--- src/rtl/ir_burst_engine.sv ---
// rtl/ir_burst_engine.sv - table-driven multi-channel IR burst generator
module ir_burst_engine #(
    parameter int CHANNELS    = 1,
    parameter int ADDR_WIDTH  = 13,
    parameter int DELAY_BYTES = 2,
    parameter int PRESCALE    = 16,
    parameter int GAP_UNITS   = 1000
) (
    input  logic                  clock_in,
    input  logic                  reset_n_in,
    input  logic                  start_in,
    input  logic                  abort_in,
    input  logic                  loop_forever_in,
    output logic [ADDR_WIDTH-1:0] mem_address_out,
    input  logic [7:0]            mem_data_in,
    output logic [CHANNELS-1:0]   ir_out,
    output logic                  busy_out,
    output logic                  fail_out,
    output logic [15:0]           codes_sent_out
);

    localparam int DW = 8 * DELAY_BYTES;
    localparam int GW = $clog2(GAP_UNITS + 1);
    localparam int UW = (GW > DW) ? GW : DW;
    localparam int PW = (PRESCALE > 1) ? $clog2(PRESCALE) : 1;

    typedef enum logic [3:0] {
        S_IDLE, S_HDR_CARRIER, S_HDR_MASK, S_HDR_COUNT, S_LOAD_ON,
        S_MARK, S_LOAD_OFF, S_SPACE, S_GAP, S_DONE, S_FAIL
    } state_t;

    state_t                state_q, state_d;
    logic [ADDR_WIDTH-1:0] addr_q, addr_d;
    logic [7:0]            hp_q, hp_d;
    logic [CHANNELS-1:0]   mask_q, mask_d;
    logic [7:0]            pair_q, pair_d;
    logic [1:0]            byte_q, byte_d;
    logic [DW-1:0]         dly_q, dly_d;
    logic [UW-1:0]         unit_q, unit_d;
    logic [PW-1:0]         pre_q, pre_d;
    logic [7:0]            car_cnt_q, car_cnt_d;
    logic                  car_ph_q, car_ph_d;
    logic [15:0]           codes_q, codes_d;
    logic                  fail_q, fail_d;
    logic                  busy_q, busy_d;
    logic [CHANNELS-1:0]   ir_q, ir_d;
    logic                  start_prev_q;

    logic                  start_edge, pre_wrap, timer_done, byte_last, at_top;
    logic                  read_state, finish_pair, enter_timed;
    logic [UW-1:0]         enter_units;
    logic [DW-1:0]         rd_full;

    always_comb begin
        state_d     = state_q;
        addr_d      = addr_q;
        hp_d        = hp_q;
        mask_d      = mask_q;
        pair_d      = pair_q;
        byte_d      = byte_q;
        dly_d       = dly_q;
        unit_d      = unit_q;
        pre_d       = pre_q;
        car_cnt_d   = car_cnt_q;
        car_ph_d    = car_ph_q;
        codes_d     = codes_q;
        fail_d      = fail_q;
        ir_d        = '0;
        read_state  = 1'b0;
        finish_pair = 1'b0;
        enter_timed = 1'b0;
        enter_units = '0;

        start_edge = start_in & ~start_prev_q;
        rd_full    = (dly_q << 8) | DW'(mem_data_in);
        pre_wrap   = (pre_q == PW'(PRESCALE - 1));
        timer_done = pre_wrap && (unit_q == UW'(1));
        byte_last  = (byte_q == 2'(DELAY_BYTES - 1));
        at_top     = &addr_q;

        if (state_q == S_MARK || state_q == S_SPACE || state_q == S_GAP) begin
            if (pre_wrap) begin
                pre_d  = '0;
                unit_d = unit_q - UW'(1);
            end else begin
                pre_d = pre_q + PW'(1);
            end
        end

        case (state_q)
            S_IDLE, S_DONE, S_FAIL: begin
                if (start_edge) begin
                    state_d = S_HDR_CARRIER;
                    addr_d  = '0;
                    fail_d  = 1'b0;
                    codes_d = '0;
                end
            end
            S_HDR_CARRIER: begin
                read_state = 1'b1;
                addr_d     = addr_q + 1'b1;
                hp_d       = mem_data_in;
                if (mem_data_in == 8'd0) begin
                    if (loop_forever_in) begin
                        addr_d  = '0;
                        state_d = S_HDR_CARRIER;
                    end else begin
                        state_d = S_DONE;
                    end
                end else begin
                    state_d = S_HDR_MASK;
                end
            end
            S_HDR_MASK: begin
                read_state = 1'b1;
                addr_d     = addr_q + 1'b1;
                mask_d     = mem_data_in[CHANNELS-1:0];
                state_d    = S_HDR_COUNT;
            end
            S_HDR_COUNT: begin
                read_state = 1'b1;
                addr_d     = addr_q + 1'b1;
                pair_d     = mem_data_in;
                byte_d     = '0;
                state_d    = (mem_data_in == 8'd0) ? S_FAIL : S_LOAD_ON;
            end
            S_LOAD_ON, S_LOAD_OFF: begin
                read_state = 1'b1;
                addr_d     = addr_q + 1'b1;
                dly_d      = rd_full;
                byte_d     = byte_q + 2'd1;
                if (byte_last) begin
                    byte_d = '0;
                    // A zero duration skips its timed state entirely.
                    if (rd_full == '0) begin
                        if (state_q == S_LOAD_ON) state_d = S_LOAD_OFF;
                        else                      finish_pair = 1'b1;
                    end else begin
                        state_d     = (state_q == S_LOAD_ON) ? S_MARK : S_SPACE;
                        enter_timed = 1'b1;
                        enter_units = UW'(rd_full);
                    end
                end
            end
            S_MARK: begin
                ir_d = mask_q & {CHANNELS{car_ph_q}};
                if (car_cnt_q + 8'd1 == hp_q) begin
                    car_cnt_d = '0;
                    car_ph_d  = ~car_ph_q;
                end else begin
                    car_cnt_d = car_cnt_q + 8'd1;
                end
                if (timer_done) begin
                    state_d = S_LOAD_OFF;
                    byte_d  = '0;
                end
            end
            S_SPACE: begin
                if (timer_done) finish_pair = 1'b1;
            end
            S_GAP: begin
                if (timer_done) state_d = S_HDR_CARRIER;
            end
            default: state_d = S_IDLE;
        endcase

        if (finish_pair) begin
            if (pair_q == 8'd1) begin
                codes_d     = codes_q + 16'd1;
                state_d     = S_GAP;
                enter_timed = 1'b1;
                enter_units = UW'(GAP_UNITS);
            end else begin
                pair_d  = pair_q - 8'd1;
                byte_d  = '0;
                state_d = S_LOAD_ON;
            end
        end

        if (enter_timed) begin
            pre_d     = '0;
            car_cnt_d = '0;
            car_ph_d  = 1'b1;
            unit_d    = enter_units;
        end

        // The last ROM byte may only be the single-byte end marker.
        if (read_state && at_top && !(state_q == S_HDR_CARRIER && mem_data_in == 8'd0))
            state_d = S_FAIL;

        if (state_d == S_FAIL) fail_d = 1'b1;

        if (abort_in && state_q != S_IDLE) begin
            state_d = S_IDLE;
            addr_d  = addr_q;
            codes_d = codes_q;
            fail_d  = fail_q;
        end else if (abort_in) begin
            state_d = S_IDLE;
            addr_d  = addr_q;
            codes_d = codes_q;
            fail_d  = fail_q;
        end

        busy_d = !(state_d == S_IDLE || state_d == S_DONE || state_d == S_FAIL);
    end

    always_ff @(posedge clock_in) begin
        if (!reset_n_in) begin
            state_q      <= S_IDLE;
            addr_q       <= '0;
            hp_q         <= '0;
            mask_q       <= '0;
            pair_q       <= '0;
            byte_q       <= '0;
            dly_q        <= '0;
            unit_q       <= '0;
            pre_q        <= '0;
            car_cnt_q    <= '0;
            car_ph_q     <= 1'b0;
            codes_q      <= '0;
            fail_q       <= 1'b0;
            busy_q       <= 1'b0;
            ir_q         <= '0;
            start_prev_q <= 1'b0;
        end else begin
            state_q      <= state_d;
            addr_q       <= addr_d;
            hp_q         <= hp_d;
            mask_q       <= mask_d;
            pair_q       <= pair_d;
            byte_q       <= byte_d;
            dly_q        <= dly_d;
            unit_q       <= unit_d;
            pre_q        <= pre_d;
            car_cnt_q    <= car_cnt_d;
            car_ph_q     <= car_ph_d;
            codes_q      <= codes_d;
            fail_q       <= fail_d;
            busy_q       <= busy_d;
            ir_q         <= ir_d;
            start_prev_q <= start_in;
        end
    end

    assign mem_address_out = addr_q;
    assign ir_out          = ir_q;
    assign busy_out        = busy_q;
    assign fail_out        = fail_q;
    assign codes_sent_out  = codes_q;

endmodule

--- config.mk ---
export PLATFORM = ihp-sg13g2
export DESIGN_NAME = ir_burst_engine
export DESIGN_NICKNAME = d
export VERILOG_FILES = /design/src/rtl/ir_burst_engine.sv
export SDC_FILE = /design/constraint.sdc
export NUM_CORES = 1
export LEC_CHECK = 0
export BUFFER_PORTS_ARGS = -buffer_cell sg13g2_buf_2
export CELL_PAD_IN_SITES_DETAIL_PLACEMENT = 2
export CELL_PAD_IN_SITES_GLOBAL_PLACEMENT = 2
export CORE_MARGIN = 22
export CORE_UTILIZATION = 40
export DETAILED_ROUTE_END_ITERATION = 6
export PLACE_DENSITY = 0.9
export RECOVER_POWER = 25
export SLEW_MARGIN = 20
export SYNTH_ARGS = -nofsm -noshare
export SYNTH_HDL_FRONTEND = slang
export SYNTH_SLANG_ARGS = --single-unit
--- constraint.sdc ---
create_clock -name clock_in -period 2.1 [get_ports clock_in]
set_input_delay 0.105 -clock clock_in [delete_from_list [all_inputs] [get_ports clock_in]]
set_output_delay 0.105 -clock clock_in [all_outputs]
set_load 0.01 [all_outputs]
--- ihp-sg13g2_excerpts/config.mk ---
# Some lines of ihp-sg13g2/config.mk
# The design's config.mk overrides what is set with ?=.
export DONT_USE_CELLS += \
sg13g2_lgcp_1 \
sg13g2_sighold \
sg13g2_slgcp_1 \
sg13g2_dfrbp_2
export IO_PLACER_V ?= Metal2
export IO_PLACER_H ?= Metal3
export MIN_ROUTING_LAYER    ?= Metal2
export MAX_ROUTING_LAYER    ?= Metal5
--- ihp-sg13g2_excerpts/tech.lef ---
# Some lines of ihp-sg13g2/lef/sg13g2_tech.lef
LAYER Metal1
  TYPE ROUTING ;
  DIRECTION HORIZONTAL ;
  PITCH 0.42 ;
  WIDTH 0.16 ;
END Metal1
LAYER Metal2
  TYPE ROUTING ;
  DIRECTION VERTICAL ;
  PITCH 0.48 ;
  WIDTH 0.20 ;
END Metal2
LAYER Metal3
  TYPE ROUTING ;
  DIRECTION HORIZONTAL ;
  PITCH 0.42 ;
  WIDTH 0.20 ;
END Metal3
LAYER Metal4
  TYPE ROUTING ;
  DIRECTION VERTICAL ;
  PITCH 0.48 ;
  WIDTH 0.20 ;
END Metal4
LAYER Metal5
  TYPE ROUTING ;
  DIRECTION HORIZONTAL ;
  PITCH 0.42 ;
  WIDTH 0.20 ;
END Metal5
# Some lines of ihp-sg13g2/lef/sg13g2_stdcell.lef
SITE CoreSite
  CLASS CORE ;
  SIZE 0.48 BY 3.78 ;
END CoreSite
--- ihp-sg13g2_excerpts/setRC.tcl ---
# Some lines of ihp-sg13g2/setRC.tcl
# kohm/um and pF/um, for estimates until the routed wires are extracted.
set_layer_rc -layer Metal2 -resistance 2.53519E-03 -capacitance 1.69121E-04
set_layer_rc -layer Metal3 -resistance 1.54329E-03 -capacitance 1.82832E-04
set_layer_rc -layer Metal4 -resistance 6.31424E-04 -capacitance 1.66454E-04
set_layer_rc -layer Metal5 -resistance 6.84051E-04 -capacitance 8.57431E-05
set_wire_rc -signal -resistance 2.07259E-03 -capacitance 1.73072E-04
set_wire_rc -clock -resistance 2.48603E-03 -capacitance 1.44812E-04
--- ihp-sg13g2_excerpts/cells.lib ---
/* An excerpt, not the whole library; the values are those that the flow read. Cells: for some kinds
   of gate, the type with the most instances after synthesis of the first run. It also covers part
   of the worst setup path after layout of the first run. Some of that path's arcs have their delay
   table, with only the index points near the path's slews and loads. The other tables are samples,
   cut to their first index points. Everything else is left out. */
/* ihp-sg13g2/lib/sg13g2_stdcell_typ_1p20V_25C.lib */
library (sg13g2_stdcell_typ_1p20V_25C) {
  delay_model : table_lookup;
  capacitive_load_unit (1,pf);
  leakage_power_unit : "1pW";
  time_unit : "1ns";
  voltage_unit : "1V";
  nom_temperature : 25;
  nom_voltage : 1.2;
  operating_conditions (sg13g2_stdcell_typ_1p20V_25C) {
    process : 1;
    temperature : 25;
    voltage : 1.2;
  }
  power_lut_template (POWER_7x7ds1) {
    variable_1 : input_transition_time;
    variable_2 : total_output_net_capacitance;
  }
  lu_table_template (TIMING_DELAY_7x7ds1) {
    variable_1 : input_net_transition;
    variable_2 : total_output_net_capacitance;
  }
  power_lut_template (passive_POWER_7x1ds1) {
    variable_1 : input_transition_time;
  }
  cell (sg13g2_a21oi_1) {
    area : 9.072;
    cell_leakage_power : 114.477;
    pin (Y) {
      direction : "output";
      function : "!((A1*A2)+B1)";
      internal_power () {
        related_pin : "B1";
        rise_power (POWER_7x7ds1) {
          index_1 ("0.0186, 0.0966, 0.174");
          index_2 ("0.001, 0.0234, 0.039");
          values ( \
            "0.00220478, 0.00264468, 0.0026041", \
            "0.00214634, 0.00240001, 0.00244723", \
            "0.00229774, 0.00232475, 0.00238325" \
          );
        }
      }
    }
    pin (A1) {
      direction : "input";
      capacitance : 0.00301392;
    }
    pin (A2) {
      direction : "input";
      capacitance : 0.00304949;
    }
    pin (B1) {
      direction : "input";
      capacitance : 0.00287829;
    }
  }
  cell (sg13g2_a21oi_2) {
    area : 14.5152;
    pin (Y) {
      direction : "output";
      function : "!((A1*A2)+B1)";
      timing () {
        related_pin : "A2";
        timing_sense : negative_unate;
        timing_type : combinational;
        cell_rise (TIMING_DELAY_7x7ds1) {
          index_1 ("0.0966, 0.174");
          index_2 ("0.001, 0.0468");
          values ( \
            "0.0785486, 0.218856", \
            "0.0945351, 0.246691" \
          );
        }
      }
    }
    pin (A1) {
      direction : "input";
      capacitance : 0.00581304;
    }
    pin (A2) {
      direction : "input";
      capacitance : 0.00608028;
    }
    pin (B1) {
      direction : "input";
      capacitance : 0.00564011;
    }
  }
  cell (sg13g2_and4_2) {
    area : 16.3296;
    pin (X) {
      direction : "output";
      function : "(A*B*C*D)";
      timing () {
        related_pin : "D";
        timing_sense : positive_unate;
        timing_type : combinational;
        cell_rise (TIMING_DELAY_7x7ds1) {
          index_1 ("0.0966, 0.174, 0.3294");
          index_2 ("0.001, 0.0468");
          values ( \
            "0.1966, 0.295924", \
            "0.218312, 0.318436", \
            "0.252832, 0.35552" \
          );
        }
      }
    }
    pin (A) {
      direction : "input";
      capacitance : 0.00237367;
    }
    pin (B) {
      direction : "input";
      capacitance : 0.00249258;
    }
    pin (C) {
      direction : "input";
      capacitance : 0.00249039;
    }
    pin (D) {
      direction : "input";
      capacitance : 0.0024971;
    }
  }
  cell (sg13g2_dfrbpq_1) {
    area : 48.9888;
    cell_leakage_power : 510.516;
    pin (Q) {
      direction : "output";
      function : "IQ";
      timing () {
        related_pin : "CLK";
        timing_sense : non_unate;
        timing_type : rising_edge;
        cell_fall (TIMING_DELAY_7x7ds1) {
          index_1 ("0.0186, 0.0966");
          index_2 ("0.0234, 0.039, 0.0648");
          values ( \
            "0.209118, 0.243731, 0.300859", \
            "0.246853, 0.281603, 0.338701" \
          );
        }
      }
    }
    pin (CLK) {
      direction : "input";
      capacitance : 0.00276968;
      internal_power () {
        rise_power (passive_POWER_7x1ds1) {
          index_1 ("0.0186, 0.0966");
          values ( \
            "0.0110468, 0.0106605" \
          );
        }
      }
    }
    pin (D) {
      direction : "input";
      capacitance : 0.00141962;
    }
    pin (RESET_B) {
      direction : "input";
      capacitance : 0.00508666;
    }
    ff (IQ,IQN) {
      clear : "RESET_B'";
      clocked_on : "CLK";
      next_state : "D";
    }
  }
  cell (sg13g2_nand2_1) {
    area : 7.2576;
    cell_leakage_power : 81.2456;
    pin (Y) {
      direction : "output";
      function : "!(A*B)";
    }
    pin (A) {
      direction : "input";
      capacitance : 0.00288593;
    }
    pin (B) {
      direction : "input";
      capacitance : 0.00297812;
    }
  }
  cell (sg13g2_nand4_1) {
    area : 10.8864;
    pin (Y) {
      direction : "output";
      function : "!(A*B*C*D)";
      timing () {
        related_pin : "D";
        timing_sense : negative_unate;
        timing_type : combinational;
        cell_fall (TIMING_DELAY_7x7ds1) {
          index_1 ("0.0186, 0.0966");
          index_2 ("0.001, 0.0234");
          values ( \
            "0.0829563, 0.26089", \
            "0.108794, 0.289985" \
          );
        }
      }
    }
    pin (A) {
      direction : "input";
      capacitance : 0.00287103;
    }
    pin (B) {
      direction : "input";
      capacitance : 0.00301034;
    }
    pin (C) {
      direction : "input";
      capacitance : 0.00302907;
    }
    pin (D) {
      direction : "input";
      capacitance : 0.00299934;
    }
  }
  cell (sg13g2_nor2_1) {
    area : 7.2576;
    cell_leakage_power : 82.9235;
    pin (Y) {
      direction : "output";
      function : "!(A+B)";
    }
    pin (A) {
      direction : "input";
      capacitance : 0.00304068;
    }
    pin (B) {
      direction : "input";
      capacitance : 0.00291906;
    }
  }
  cell (sg13g2_nor3_2) {
    area : 16.3296;
    pin (Y) {
      direction : "output";
      function : "!(A+B+C)";
      timing () {
        related_pin : "B";
        timing_sense : negative_unate;
        timing_type : combinational;
        cell_rise (TIMING_DELAY_7x7ds1) {
          index_1 ("0.0186, 0.0966, 0.174");
          index_2 ("0.001, 0.0468");
          values ( \
            "0.0646975, 0.269395", \
            "0.0892436, 0.298488", \
            "0.103805, 0.324675" \
          );
        }
      }
    }
    pin (A) {
      direction : "input";
      capacitance : 0.00575969;
    }
    pin (B) {
      direction : "input";
      capacitance : 0.0057518;
    }
    pin (C) {
      direction : "input";
      capacitance : 0.00557185;
    }
  }
  cell (sg13g2_or3_1) {
    area : 12.7008;
    pin (X) {
      direction : "output";
      function : "(A+B+C)";
      timing () {
        related_pin : "B";
        timing_sense : positive_unate;
        timing_type : combinational;
        cell_rise (TIMING_DELAY_7x7ds1) {
          index_1 ("0.0966, 0.174, 0.3294");
          index_2 ("0.001, 0.0234");
          values ( \
            "0.100845, 0.168181", \
            "0.126526, 0.195142", \
            "0.163857, 0.234807" \
          );
        }
      }
    }
    pin (A) {
      direction : "input";
      capacitance : 0.00259423;
    }
    pin (B) {
      direction : "input";
      capacitance : 0.00252763;
    }
    pin (C) {
      direction : "input";
      capacitance : 0.00240308;
    }
  }
  cell (sg13g2_or4_1) {
    area : 14.5152;
    pin (X) {
      direction : "output";
      function : "(A+B+C+D)";
      timing () {
        related_pin : "A";
        timing_sense : positive_unate;
        timing_type : combinational;
        cell_fall (TIMING_DELAY_7x7ds1) {
          index_1 ("0.174, 0.3294");
          index_2 ("0.0234, 0.039, 0.0648");
          values ( \
            "0.318971, 0.360401, 0.422785", \
            "0.349301, 0.391453, 0.454151" \
          );
        }
      }
    }
    pin (A) {
      direction : "input";
      capacitance : 0.00258785;
    }
    pin (B) {
      direction : "input";
      capacitance : 0.00249715;
    }
    pin (C) {
      direction : "input";
      capacitance : 0.00246439;
    }
    pin (D) {
      direction : "input";
      capacitance : 0.00238229;
    }
  }
}
# Yosys cells after proc, flatten, opt, wreduce, memory -nomap -nowiden
# Index checks and enable logic that the tools add are counted.
[word_totals]
regBits = 93
latchBits = 0
ramBits = 0
mem_bits_ro = 0
inputBits = 13
out_inout_bits = 32
memories = 0
[classes]
addsub = 7
n_mul = 0
div = 0
order_cmp = 0
n_eq_ne = 19
shift = 0
mux = 59
bitwise = 8
n_reduce_logical = 35
[ops]
columns = ["op", "n"]
rows = [
  ["16-bit two-way mux", 12],
  ["4-bit two-way mux", 15],
  ["13-bit two-way mux", 3],
  ["13-bit case mux with 3 select lines", 1],
  ["8-bit two-way mux", 4],
  ["4-bit case mux with 8 select lines", 1],
  ["4-bit == test, second input constant", 7],
  ["16-bit by 1-bit adder with 16-bit output, second input constant", 1],
  ["16-bit by 1-bit == test with 1-bit output, second input constant", 1],
  ["4-bit by 3-bit == test with 1-bit output, second input constant", 4],
  ["16-bit logical NOT", 1],
  ["1-bit two-way mux", 16],
  ["16-bit by 8-bit OR with 16-bit output", 1],
  ["16-bit by 1-bit subtractor with 16-bit output, second input constant", 1],
  ["13-bit by 1-bit adder with 13-bit output, second input constant", 1],
  ["13-bit AND reduction", 1],
  ["2-bit nonzero test", 6],
  ["2-bit two-way mux", 5],
  ["8-bit by 1-bit adder with 8-bit output, second input constant", 1],
  ["4-bit by 2-bit == test with 1-bit output, second input constant", 2],
  ["8-bit by 1-bit == test with 1-bit output, second input constant", 1],
  ["8-bit == test", 1],
  ["4-bit logical NOT", 2],
  ["8-bit logical NOT", 1],
  ["21 further kinds", 39],
]

# Longest topological paths before layout
# Gate-level depths: netlist of the first run.
[logic_depth]
word_depth = 13
depth_mapped = 12

# Least setup slack after synthesis of the first run
# No wires, ideal clock.
[synth_timing]
path_kind = "reg-to-reg"
from = "register unit_q[6]"
to = "register codes_q[15] (netlist: codes_sent_out[15])"
arrival_ns = 1.513
path_slack_ns = 0.466
stages_incl_launch_ff = 10
period_less_slack_ns = 1.634
path_cell_list = "dfrbpq_1 -> nor3_2 -> nand3_1 -> or4_1 -> buf_1 -> a21oi_2 -> and4_2 -> nand4_1 -> and4_1 -> or3_1"
[synth_between]
elab_chain_cells = 5
[synth_lines]
columns = ["element", "line_no", "text"]
rows = [
  ["from (decl)", "39", "logic [UW-1:0] unit_q, unit_d;"],
  ["from (signal assigned)", "234", "unit_q <= unit_d;"],
  ["16-bit by 1-bit == test with 1-bit output", "77", "timer_done = pre_wrap && (unit_q == UW'(1));"],
  ["1-bit logical AND", "77", ""],
  ["1-bit two-way mux", "159", "if (timer_done) finish_pair = 1'b1;"],
  ["1-bit case mux with 2 select lines", "90", "case (state_q)"],
  ["16-bit two-way mux", "167", "if (finish_pair) begin"],
  ["to (signal assigned)", "238", "codes_q <= codes_d;"],
  ["to (decl)", "43", "logic [15:0] codes_q, codes_d;"],
]
# Every way passes these cells.
# A chain may end at the register's enable or synchronous reset.

# Worst setup path after layout of the first run
[layout_timing]
from = "register unit_q[6]"
to = "register codes_q[14] (netlist: codes_sent_out[14])"
# The elaborated chain is that of the path after synthesis.

# The excerpt's cells in the synthesized netlist of the first run
[synth_cell_usage]
columns = ["lib_cell", "n", "total_area_um2"]
rows = [
  ["dfrbpq_1", 93, 4556.0],
  ["nor2_1", 68, 493.5],
  ["a21oi_1", 67, 607.8],
  ["nand2_1", 67, 486.3],
  ["nand4_1", 25, 272.2],
  ["or4_1", 5, 72.6],
  ["or3_1", 5, 63.5],
  ["a21oi_2", 3, 43.5],
  ["nor3_2", 2, 32.7],
  ["and4_2", 1, 16.3],
  ["types not in the excerpt (25)", 369, 3705.9],
  ["total", 705, 10350.2],
]

# Cell delays on the worst setup path of the routed design of the first run
# Loads are pin plus wire capacitance. Wire resistance can move a delay away from a plain table lookup.
[layout_launch]
path_kind = "reg-to-reg"
launch_clock_arrival_ns = 0.2999
[layout_arcs]
columns = ["lib_cell", "arc", "edge_in_out", "wire_delay_in_ns", "input_slew_ns", "output_load_pF", "cell_delay_ns"]
rows = [
  ["dfrbpq_1", "CLK -> Q", "rise -> fall", 0.0000, 0.0283, 0.0255, 0.2182],
  ["nor3_2", "B -> Y", "fall -> rise", 0.0005, 0.0841, 0.0050, 0.1037],
  ["nand3_1", "C -> Y", "rise -> fall", 0.0000, 0.0730, 0.0350, 0.2832],
  ["or4_1", "A -> X", "fall -> fall", 0.0012, 0.3021, 0.0267, 0.3526],
  ["a21oi_2", "A2 -> Y", "fall -> rise", 0.0004, 0.1152, 0.0166, 0.1309],
  ["and4_2", "D -> X", "rise -> rise", 0.0003, 0.1030, 0.0172, 0.2336],
  ["nand4_1", "D -> Y", "rise -> fall", 0.0001, 0.0685, 0.0177, 0.2338],
  ["nor4_1", "D -> Y", "fall -> rise", 0.0002, 0.2294, 0.0054, 0.1818],
  ["or3_1", "B -> X", "rise -> rise", 0.0000, 0.1732, 0.0052, 0.1390],
]
[layout_capture]
arrival_ns = 2.1794
required_ns = 2.2799
path_slack_ns = 0.1005

==> results.toml, run 1 <==
[run_status]
status = "finished with violations"
violations = "max-fanout violations"

[synthesis]
synthCells = 705
synth_cell_types = 35
synth_area_sq_mm = 0.01035
synth_top_flop_cell = "dfrbpq_1"
synth-seq-area-share_pct = 44.02
yosysWarnings = 1
ys_seq_elements = 93
syn_avg_cell_area_sq_um = 14.68

[power_and_ir_drop]
power_frac_comb_pct = 3.5
seq_power_share_pct = 56.6
ir_worst_vdd_mv = 9.313
swShare_pct = 15.79
p_int_mw = 3.595
p_total_mw = 4.270
powerDensity_mw_per_mm2 = 352.4
switching_power_mw = 0.6741
leakagePower_nw = 861.7
clockPowerShare_pct = 39.9

[cells_and_area]
final_cell_mix = "dfrbpq_1 (93), tiehi (93), buf_1 (77), nor2_1 (68)"
layout-drive-gt1-share_pct = 5.691
fin_area_sq_mm = 0.01212
final_nets = 873
diodes = 0
fillCellCount = 1706
multi_input_area_sq_mm = 0.005235
seq_area_sq_mm = 0.004556
syn_to_final_growth_pct = 17.06

[clock_tree]
path_clk_slew_ns = 0.03
cts_tree = "done"
clk_latency_ns = 0.30
cts_max_level = 4
cts_sinks = 93
cts-root-buf = "buf_8"
cts_buffer_depth = 2
numCtsBuffers = 17

[detailed_routing]
vias = 5547
drt-initial-drc-count = 273
drc = 0
drt_first_pass_iters = 4
vias_per_cell = 6.443
postRouteAntennaNets = 0
wl_metal2_um = 15400
wl_metal3_um = 10470
wl_metal4_um = 904
wl_per_cell_um = 31.11
wl_um = 26790

[worst_setup_path]
worstPathMaxFanout = 5
crit_path_end_kind = "register"
worst_setup_path_start_kind = "register"
cp.arrival_ns = 2.18
crit_type = "register to register"
worstPathRequired_ns = 2.28
r2r-end = "codes_sent_out[14]"
reg2reg_depth = 8
reg2reg_slack_ns = 0.10
worstReg2RegStart = "unit_q[6]"

[sta]
drv_fanout = 1
setup_viol = 0
slew_headroom_pct = 83.47
fin_skew_ns = 0.004287
fmax_ghz = 0.5001
tightest_slew_ns = 0.4144
min_period_ns = 1.999
fin_crit_sh_pct = 95.21
finalHoldViolations = 0
drv_slew = 0

[floorplan]
die_h_um = 204.9
die_x_um = 204.9
core.rowCount = 42
start_util_pct = 40.67
tap_cells = 0
ioPinCount = 45
core_area_sq_mm = 0.02545
die_area_sq_mm = 0.04197

[place]
placed_cell_area_sq_mm = 0.01136
hpwlAfterDp_um = 21040
globalplace.congestion = 0.5103
placement.io_buffers = 44

[grt]
overflow = 0
grt_pass1_wl_um = 41170
grt_max_degree = 17
antenna_found_initial = 0
grt_pass1_vias = 5862
grt_usage_pct = 8.546

[min_path]
hp-start = "mem_data_in[7]"
hold_depth = 3
hold_class = "primary input to register"
min_to = "dly_q[7]"

[run]
max_cap_viol_count = 0
## final cells by class
cell class | instances | area share, %
clock buffer | 17 | 6.184
clock inverter | 3 | 0.1348
tie | 93 | 5.571
inverter | 27 | 1.213
multi-input combinational | 532 | 43.20
timing repair buffer | 96 | 6.095
sequential | 93 | 37.60
## stage by stage
stage | hold slack [ns] | utilization [%] | std cells | worst slack [ns] | setup TNS (ns)
2_1_floorplan | 0.1915 | - | 797 | 0.4659 | 0
3_3_place_gp | 0.2734 | 44.63 | 838 | 0.1597 | 0
3_5_place_dp | 0.2732 | 44.63 | 838 | 0.1262 | 0
4_1_cts | 0.02618 | 47.70 | 859 | 0.09624 | 0
5_1_grt | 0.04677 | 47.60 | 861 | -0.006255 | -0.01317
6_report | 0.04933 | 47.60 | 861 | 0.1005 | 0
## flip-flops by register name (all words and copies together) (netlist names), 2 cells and up
signal,flops
dly_q,8
hp_q,8
pre_q,4
car_cnt_q,8
codes_sent_out,16
mem_address_out,13
pair_q,8
unit_q,16
byte_q,2
state_q,4
## critical path: stages, from the launching register on
cell and delay (ns):
dfrbpq_1 0.22, nor3_2 0.10, nand3_1 0.28, or4_1 0.35, a21oi_2 0.13, and4_2 0.23, nand4_1 0.23, nor4_1 0.18
or3_1 0.14
## worst max path at each step
stage / end / cells past startpoint / start
4_1_cts: unit_q[6] / 8 / state_q[1]
5_1_grt: codes_sent_out[15] / 8 / unit_q[5]
6_report: codes_sent_out[14] / 8 / unit_q[6]
3_3_place_gp: busy_out / 8 / unit_q[12]
3_5_place_dp: unit_q[6] / 8 / state_q[1]
2_1_floorplan: codes_sent_out[15] / 9 / unit_q[6]
## repair_timing
| item | in CTS | in global routing |
|---|---|---|
| setup endpoints to repair | 0 | 13 |
| endpoints found under the hold margin | 1 | 0 |
| hold buffers | 1 | 0 |
| setup buffers | 0 | 2 |
| gates resized for setup | 0 | 2 |
## metal layers
| metal | global-route usage (%) | part of all wire [%] | vias up |
|---|---|---|---|
| Metal1 | - | - | 2777 |
| Metal2 | 23.46 | 57 | 2658 |
| Metal3 | 11.87 | 39 | 110 |
| Metal4 | 0.2015 | 3.4 | 2 |
| Metal5 | 0 | 0.071 | - |
## cells by family after synthesis
kind of cell	count (synthesis)	synth area share (%)
mux	5	0.8765
simple gates	331	29.52
compound gates	168	16.10
other cells	1	0.07012
flops	93	44.02
buf+inv	79	5.487
xor+xnor	28	3.927
## synthesized netlist by cell type, drive strengths merged (6+ instances only)
cell type,count,area (sq um)
a21o,15,190.5
a21oi,70,651.4
a22oi,25,271.2
and2,15,136.1
and3,10,127.0
and4,11,161.5
buf,52,420.9
dfrbpq,93,4556
inv,27,147.0
nand2,68,497.1
nand2b,12,108.9
nand3,42,381.0
nand4,25,272.2
nor2,68,493.5
nor2b,21,194.1
nor3,23,223.2
nor4,15,206.8
o21ai,53,480.8
or2,6,54.43
xnor2,16,232.2
xor2,12,174.2
## power groups by stage
stage | Combinational (mW) | Clock (mW) | Sequential (mW)
after floorplan | 0.0903 | 0 | 2.44
after global placement | 0.135 | 0 | 2.44
after detailed placement | 0.142 | 0 | 2.44
after CTS | 0.145 | 1.73 | 2.42
after global routing | 0.166 | 1.79 | 2.42
final | 0.149 | 1.70 | 2.42
Power figures use the tool's default switching activity.
==> run 2, diff against run 1 <==
--- a/config.mk
+++ b/config.mk
@@ -5,13 +5,14 @@
 export SDC_FILE = /design/constraint.sdc
 export NUM_CORES = 1
 export LEC_CHECK = 0
+export ABC_AREA = 1
 export BUFFER_PORTS_ARGS = -buffer_cell sg13g2_buf_2
 export CELL_PAD_IN_SITES_DETAIL_PLACEMENT = 2
 export CELL_PAD_IN_SITES_GLOBAL_PLACEMENT = 2
 export CORE_MARGIN = 22
-export CORE_UTILIZATION = 40
+export CORE_UTILIZATION = 39
 export DETAILED_ROUTE_END_ITERATION = 6
-export PLACE_DENSITY = 0.9
+export PLACE_DENSITY = 0.89
 export RECOVER_POWER = 25
 export SLEW_MARGIN = 20
 export SYNTH_ARGS = -nofsm -noshare
==> results.toml, run 2 <==
[run_status]
status = "finished with violations"
violations = "max-fanout violations"

[clock_tree]
cts_tree = "done"
clk_latency_ns = 0.31
cts_max_level = 4
numCtsBuffers = 17
cts_buffer_depth = 2
cts_sinks = 93
path_clk_slew_ns = 0.03
cts-root-buf = "buf_8"

[floorplan]
tap_cells = 0
core.rowCount = 41
start_util_pct = 39.78
die_h_um = 202
ioPinCount = 45
die_x_um = 202
core_area_sq_mm = 0.02447
die_area_sq_mm = 0.04080

[grt]
grt_max_degree = 17
grt_usage_pct = 7.943
overflow = 0
grt_pass1_wl_um = 37770
antenna_found_initial = 0
grt_pass1_vias = 5390

[worst_setup_path]
crit_family = "simple AND/OR/NAND/NOR gates"
reg2reg_slack_ns = 0.14
worst_setup_path_start_kind = "register"
worstPathMaxFanout = 5
reg2reg_depth = 15
cp.arrival_ns = 2.15
worstPathRequired_ns = 2.29
worstReg2RegStart = "state_q[2]"
critPathSlowestCell = "nand3_1"
critPathMaxStageDelay_ns = 0.20
crit_type = "register to register"
cp_num_buf_inv = 3
worst-path-stages = 15
path_cells = "inv_2 -> nor2_2 -> inv_1 -> nor2_1 -> nand3_1 -> nand2_2 -> nand3_1 -> buf_4 -> nor3_2 -> nand3_1 -> nor3_2 -> nand2_1 -> nand2_1 -> nand2_1 -> nor2b_2"
crit_end = "codes_sent_out[15]"
worstSetupStartpoint = "state_q[2]"
r2r-end = "codes_sent_out[15]"
crit_path_end_kind = "register"

[synthesis]
yosysWarnings = 1
synth_top_flop_cell = "dfrbpq_1"
ys_top_cells_by_area = "dfrbpq_1 (47%), a21oi_1 (6.5%), nand2_1 (6.4%), nor2_1 (6.1%), o21ai_1 (5.9%)"
synth_common_cells = "dfrbpq_1 (93), nand2_1 (86), inv_1 (85), nor2_1 (82), a21oi_1 (70)"
synth_area_sq_mm = 0.009736
yosys.area.top_type = "dfrbpq_1"
synth_top_area_share_pct = 46.80
syn_avg_cell_area_sq_um = 13.97
synthCells = 697
synth_cell_types = 30
ys_seq_elements = 93
synth.most_common_cell = "dfrbpq_1"
synth-seq-area-share_pct = 46.80

[cells_and_area]
multi_input_area_sq_mm = 0.004463
final_cell_mix = "dfrbpq_1 (93), tiehi (93), inv_1 (88), nand2_1 (86), nor2_1 (82)"
final_nets = 880
diodes = 0
fillCellCount = 1672
syn_to_final_growth_pct = 19.34
fin_cells = 868
seq_area_sq_mm = 0.004556
layout-drive-gt1-share_pct = 5.415

[run]
max_cap_viol_count = 0

[place]
dp.cells = 839
globalplace.congestion = 0.5116
hpwlAfterDp_um = 19010
placement.io_buffers = 44

[power_and_ir_drop]
powerDensity_mw_per_mm2 = 368.4
clockPowerShare_pct = 39.9
leakagePower_nw = 825.8
swShare_pct = 15.81
seq_power_share_pct = 56.6
switching_power_mw = 0.6768
p_total_mw = 4.280
p_int_mw = 3.603
power_frac_comb_pct = 3.4
ir_worst_vdd_mv = 7.951

[sta]
tightest_slew_ns = 0.3975
drv_slew = 0
finalHoldViolations = 0
fmax_ghz = 0.5106
rsz0062_at_grt = "true"
tns_ns = 0
setup_viol = 0
slew_headroom_pct = 84.15
drv_fanout = 1
fin_crit_sh_pct = 93.26
fin_skew_ns = 0.004932
min_period_ns = 1.959
hold_slack_ns = 0.04761

[detailed_routing]
wl_metal3_um = 9649
wl_metal2_um = 14280
vias_per_cell = 5.871
drt_first_pass_iters = 4
drt-initial-drc-count = 328
drc = 0
wl_per_cell_um = 27.94
postRouteAntennaNets = 0
wl_um = 24250
wl_metal4_um = 323
vias = 5096
dr.max_layer_used = "Metal4"

[min_path]
hold_class = "primary input to register"
## run 2: cell types whose count changed in the layout (fill, tap and decap cells not counted), moves of 7 or more
| cell | change |
|---|---|
| and2_1 | -8 |
| o21ai_1 | +10 |
| nand2_1 | +19 |
| nor2_1 | +14 |
| nand2b_1 | +7 |
| nand4_1 | -18 |
| and3_1 | -7 |
| a21o_1 | -10 |
| xor2_1 | -8 |
| inv_1 | +58 |
| buf_1 | -11 |
| and4_1 | -10 |
| xnor2_1 | +7 |
## run 2: cell families (layout without fill, tap and decap cells)
family,Yosys count,after routing,share of synthesized area [%]
DFF,93,93,46.80
xor gates and xnor gates,27,27,4.026
buffers and inverters,114,193,7.343
other,1,93,0.07455
and+or+nand+nor,298,298,25.55
AOI/OAI and AO/OA,164,164,16.21
## run 2: worst min path at each step
stage | slack [ns] | cells past startpoint | start | to
finish | 0.05 | 3 | mem_data_in[3] | dly_q[3]
global route | 0.05 | 3 | mem_data_in[3] | dly_q[3]
CTS | 0.03 | 3 | mem_data_in[3] | dly_q[3]
detailed placement | 0.27 | 2 | byte_q[1] | byte_q[1]
global placement | 0.27 | 2 | byte_q[1] | byte_q[1]
floorplan | 0.18 | 2 | start_in | start_prev_q
## run 2: what timing repair did
| item | CTS | global route |
|---|---|---|
| pin swaps | 0 | 3 |
| setup buffers | 2 | 5 |
| hold buffers | 2 | 0 |
| endpoints found under the setup margin | 1 | 20 |
| gates resized for setup | 0 | 1 |
| hold endpoints to repair | 3 | 0 |
## run 2: cell type report
type | count | share of cell area [%]
flip-flops and latches | 93 | 39.21
multi-input cells | 489 | 38.41
clock buffers | 17 | 6.449
repair buffers | 87 | 5.934
tie cells | 93 | 5.809
inverters | 86 | 4.044
clock inverters | 3 | 0.1405
## run 2: worst min-delay path: stages
cell and delay, ns:
buf_2 0.09, inv_1 0.06, a21oi_1 0.06
## run 2: power by group through the flow
stage / Combinational [mW] / Clock (mW) / Sequential, mW
2_1_floorplan: 0.0873 / 0 / 2.45
3_3_place_gp: 0.133 / 0 / 2.45
3_5_place_dp: 0.140 / 0 / 2.45
4_1_cts: 0.144 / 1.73 / 2.42
5_1_grt: 0.166 / 1.80 / 2.42
6_report: 0.147 / 1.71 / 2.42
## run 2: per-layer routing
metal | track usage [%] | vias to the layer above
Metal4 | 0.08599 | 0
Metal5 | 0 | -
Metal1 | - | 2637
Metal2 | 22.04 | 2398
Metal3 | 10.95 | 61
## run 2: through the flow
stage               setup WS [ns]  utilization (%)  area [sq um]
detailed placement        0.03218            44.17         10810
global placement           0.1595            44.17         10810
global route             -0.04012            47.48         11620
CTS                       0.09619            47.53         11630
finish                     0.1414            47.48         11620
floorplan                  0.4164                -         10400
==> run 3, diff against run 2 <==
--- a/config.mk
+++ b/config.mk
@@ -12,7 +12,7 @@
 export CORE_MARGIN = 22
 export CORE_UTILIZATION = 39
 export DETAILED_ROUTE_END_ITERATION = 6
-export PLACE_DENSITY = 0.89
+export PLACE_DENSITY_LB_ADDON = 0.1
 export RECOVER_POWER = 25
 export SLEW_MARGIN = 20
 export SYNTH_ARGS = -nofsm -noshare
==> results.toml, run 3 (same netlist as run 2, synthesis figures left out) <==
[worst_setup_path]
worst_setup_path_start_kind = "register"
cp.arrival_ns = 2.12
worst-path-stages = 15
critPathMaxStageDelay_ns = 0.19
critPathSlowestCell = "dfrbpq_1"
crit_type = "register to register"
cp_num_buf_inv = 3
worstPathMaxFanout = 6
reg2reg_slack_ns = 0.17
crit_path_end_kind = "register"
crit_path_frequent_cell = "nand3_1"
worstPathRequired_ns = 2.29
reg2reg_depth = 15
crit_family = "simple AND/OR/NAND/NOR gates"
path_cells = "inv_2 -> nor2_2 -> inv_1 -> nor2_1 -> nand3_1 -> nand2_2 -> nand3_1 -> buf_1 -> nor3_2 -> nand3_1 -> nor3_2 -> nand3_1 -> nand2_1 -> nand2_1 -> nor2b_2"
r2r-end = "codes_sent_out[15]"
worstReg2RegStart = "state_q[2]"

[power_and_ir_drop]
p_int_mw = 3.603
ir_worst_vdd_mv = 12.01
seq_power_share_pct = 56.6
leakagePower_nw = 820.6
p_total_mw = 4.282
switching_power_mw = 0.6780
powerDensity_mw_per_mm2 = 368.6
clockPowerShare_pct = 40.0
power_frac_comb_pct = 3.4
swShare_pct = 15.83

[sta]
drv_fanout = 1
fin_crit_sh_pct = 91.99
hold_slack_ns = 0.04350
min_period_ns = 1.932
slew_headroom_pct = 86.74
finalHoldViolations = 0
fin_skew_ns = 0.004918
tns_ns = 0
drv_slew = 0
fmax_ghz = 0.5176
setup_viol = 0
tightest_slew_ns = 0.3324

[cells_and_area]
syn_to_final_growth_pct = 19.33
final_nets = 881
fillCellCount = 1685
layout-drive-gt1-share_pct = 5.409
final_cell_mix = "dfrbpq_1 (93), tiehi (93), inv_1 (88), nand2_1 (86), nor2_1 (80)"
diodes = 0
fin_util_pct = 47.47
fin_area_sq_mm = 0.01162

[floorplan]
core_area_sq_mm = 0.02447
core.rowCount = 41
die_x_um = 202
die_h_um = 202
start_util_pct = 39.78
tap_cells = 0
die_area_sq_mm = 0.04080
ioPinCount = 45

[place]
placed_cell_area_sq_mm = 0.01084
hpwlAfterDp_um = 18890
placement.io_buffers = 44
globalplace.congestion = 0.4983

[grt]
grt_pass1_wl_um = 36600
overflow = 0
grt_max_degree = 17
grt_pass1_vias = 5429
antenna_found_initial = 0
grt_usage_pct = 7.753

[run_status]
status = "finished with violations"
violations = "max-fanout violations"

[min_path]
hold_depth = 3
hp-start = "mem_data_in[3]"
hold_class = "primary input to register"
min_to = "dly_q[3]"

[clock_tree]
cts_tree = "done"
cts_sinks = 93
numCtsBuffers = 17
path_clk_slew_ns = 0.03
cts_max_level = 4
cts_buffer_depth = 2
cts-root-buf = "buf_8"
clk_latency_ns = 0.31

[detailed_routing]
wl_metal3_um = 9940
drt_first_pass_iters = 4
dr.max_layer_used = "Metal4"
wl_um = 23530
drt-initial-drc-count = 205
wl_metal4_um = 209
wl_metal2_um = 13380
wl_per_cell_um = 27.08
postRouteAntennaNets = 0
vias_per_cell = 5.715
vias = 4966
drc = 0

[run]
max_cap_viol_count = 0
## run 3: changes by cell type in the layout (fill, tap and decap cells not counted)
| cell | delta |
|---|---|
| buf_1 | +3 |
| a21oi_2 | -1 |
| dlygate4sd3_1 | -1 |
| buf_2 | -1 |
| nor2_1 | -2 |
| a21oi_1 | +1 |
| nor2_2 | +2 |
## run 3: tightest hold or removal path: cells and delay by family
family / cells / cell delay (ns)
AOI/OAI and AO/OA: 1 / 0.06
buffers and inverters: 2 / 0.14
## run 3: worst max path at each step
| stage | startpoint | end | slack [ns] |
|---|---|---|---|
| 6_report | state_q[2] | codes_sent_out[15] | 0.17 |
| 5_1_grt | state_q[2] | codes_sent_out[15] | -0.003 |
| 4_1_cts | state_q[2] | codes_sent_out[9] | 0.16 |
| 3_5_place_dp | state_q[2] | codes_sent_out[9] | 0.17 |
| 3_3_place_gp | state_q[2] | codes_sent_out[9] | 0.23 |
| 2_1_floorplan | state_q[2] | codes_sent_out[15] | 0.42 |
## run 3: final cells by class
type	instances	area [sq um]	share of cell area [%]
sequential	93	4556	39.22
multi-input combinational	489	4465	38.44
clock buffer	17	749.3	6.450
timing repair buffer	88	685.8	5.903
tie	93	675.0	5.810
inverter	86	469.9	4.045
clock inverter	3	16.33	0.1406
## run 3: repair_timing
item | CTS | global route
setup endpoints to repair | 0 | 11
hold endpoints to repair | 1 | 0
gates resized for setup | 0 | 2
hold buffers | 1 | 0
setup buffers | 0 | 5
## run 3: routing by layer
layer,vias up,global-route usage [%]
Metal2,2285,20.03
Metal1,2633,-
Metal4,0,0.05375
Metal5,-,0
Metal3,48,11.86
## run 3: power by group through the flow
stage	logic, mW	registers [mW]	clock network [mW]
floorplan	0.0873	2.45	0
global placement	0.137	2.45	0
detailed placement	0.142	2.45	0
CTS	0.144	2.42	1.74
global route	0.168	2.42	1.80
finish	0.146	2.42	1.71
## run 3: through the flow
step / setup slack (ns) / instances
after global routing: -0.002660 / 869
after global placement: 0.2291 / 843
after floorplan: 0.4164 / 789
after detailed placement: 0.1653 / 843
after CTS: 0.1621 / 864
final: 0.1681 / 869
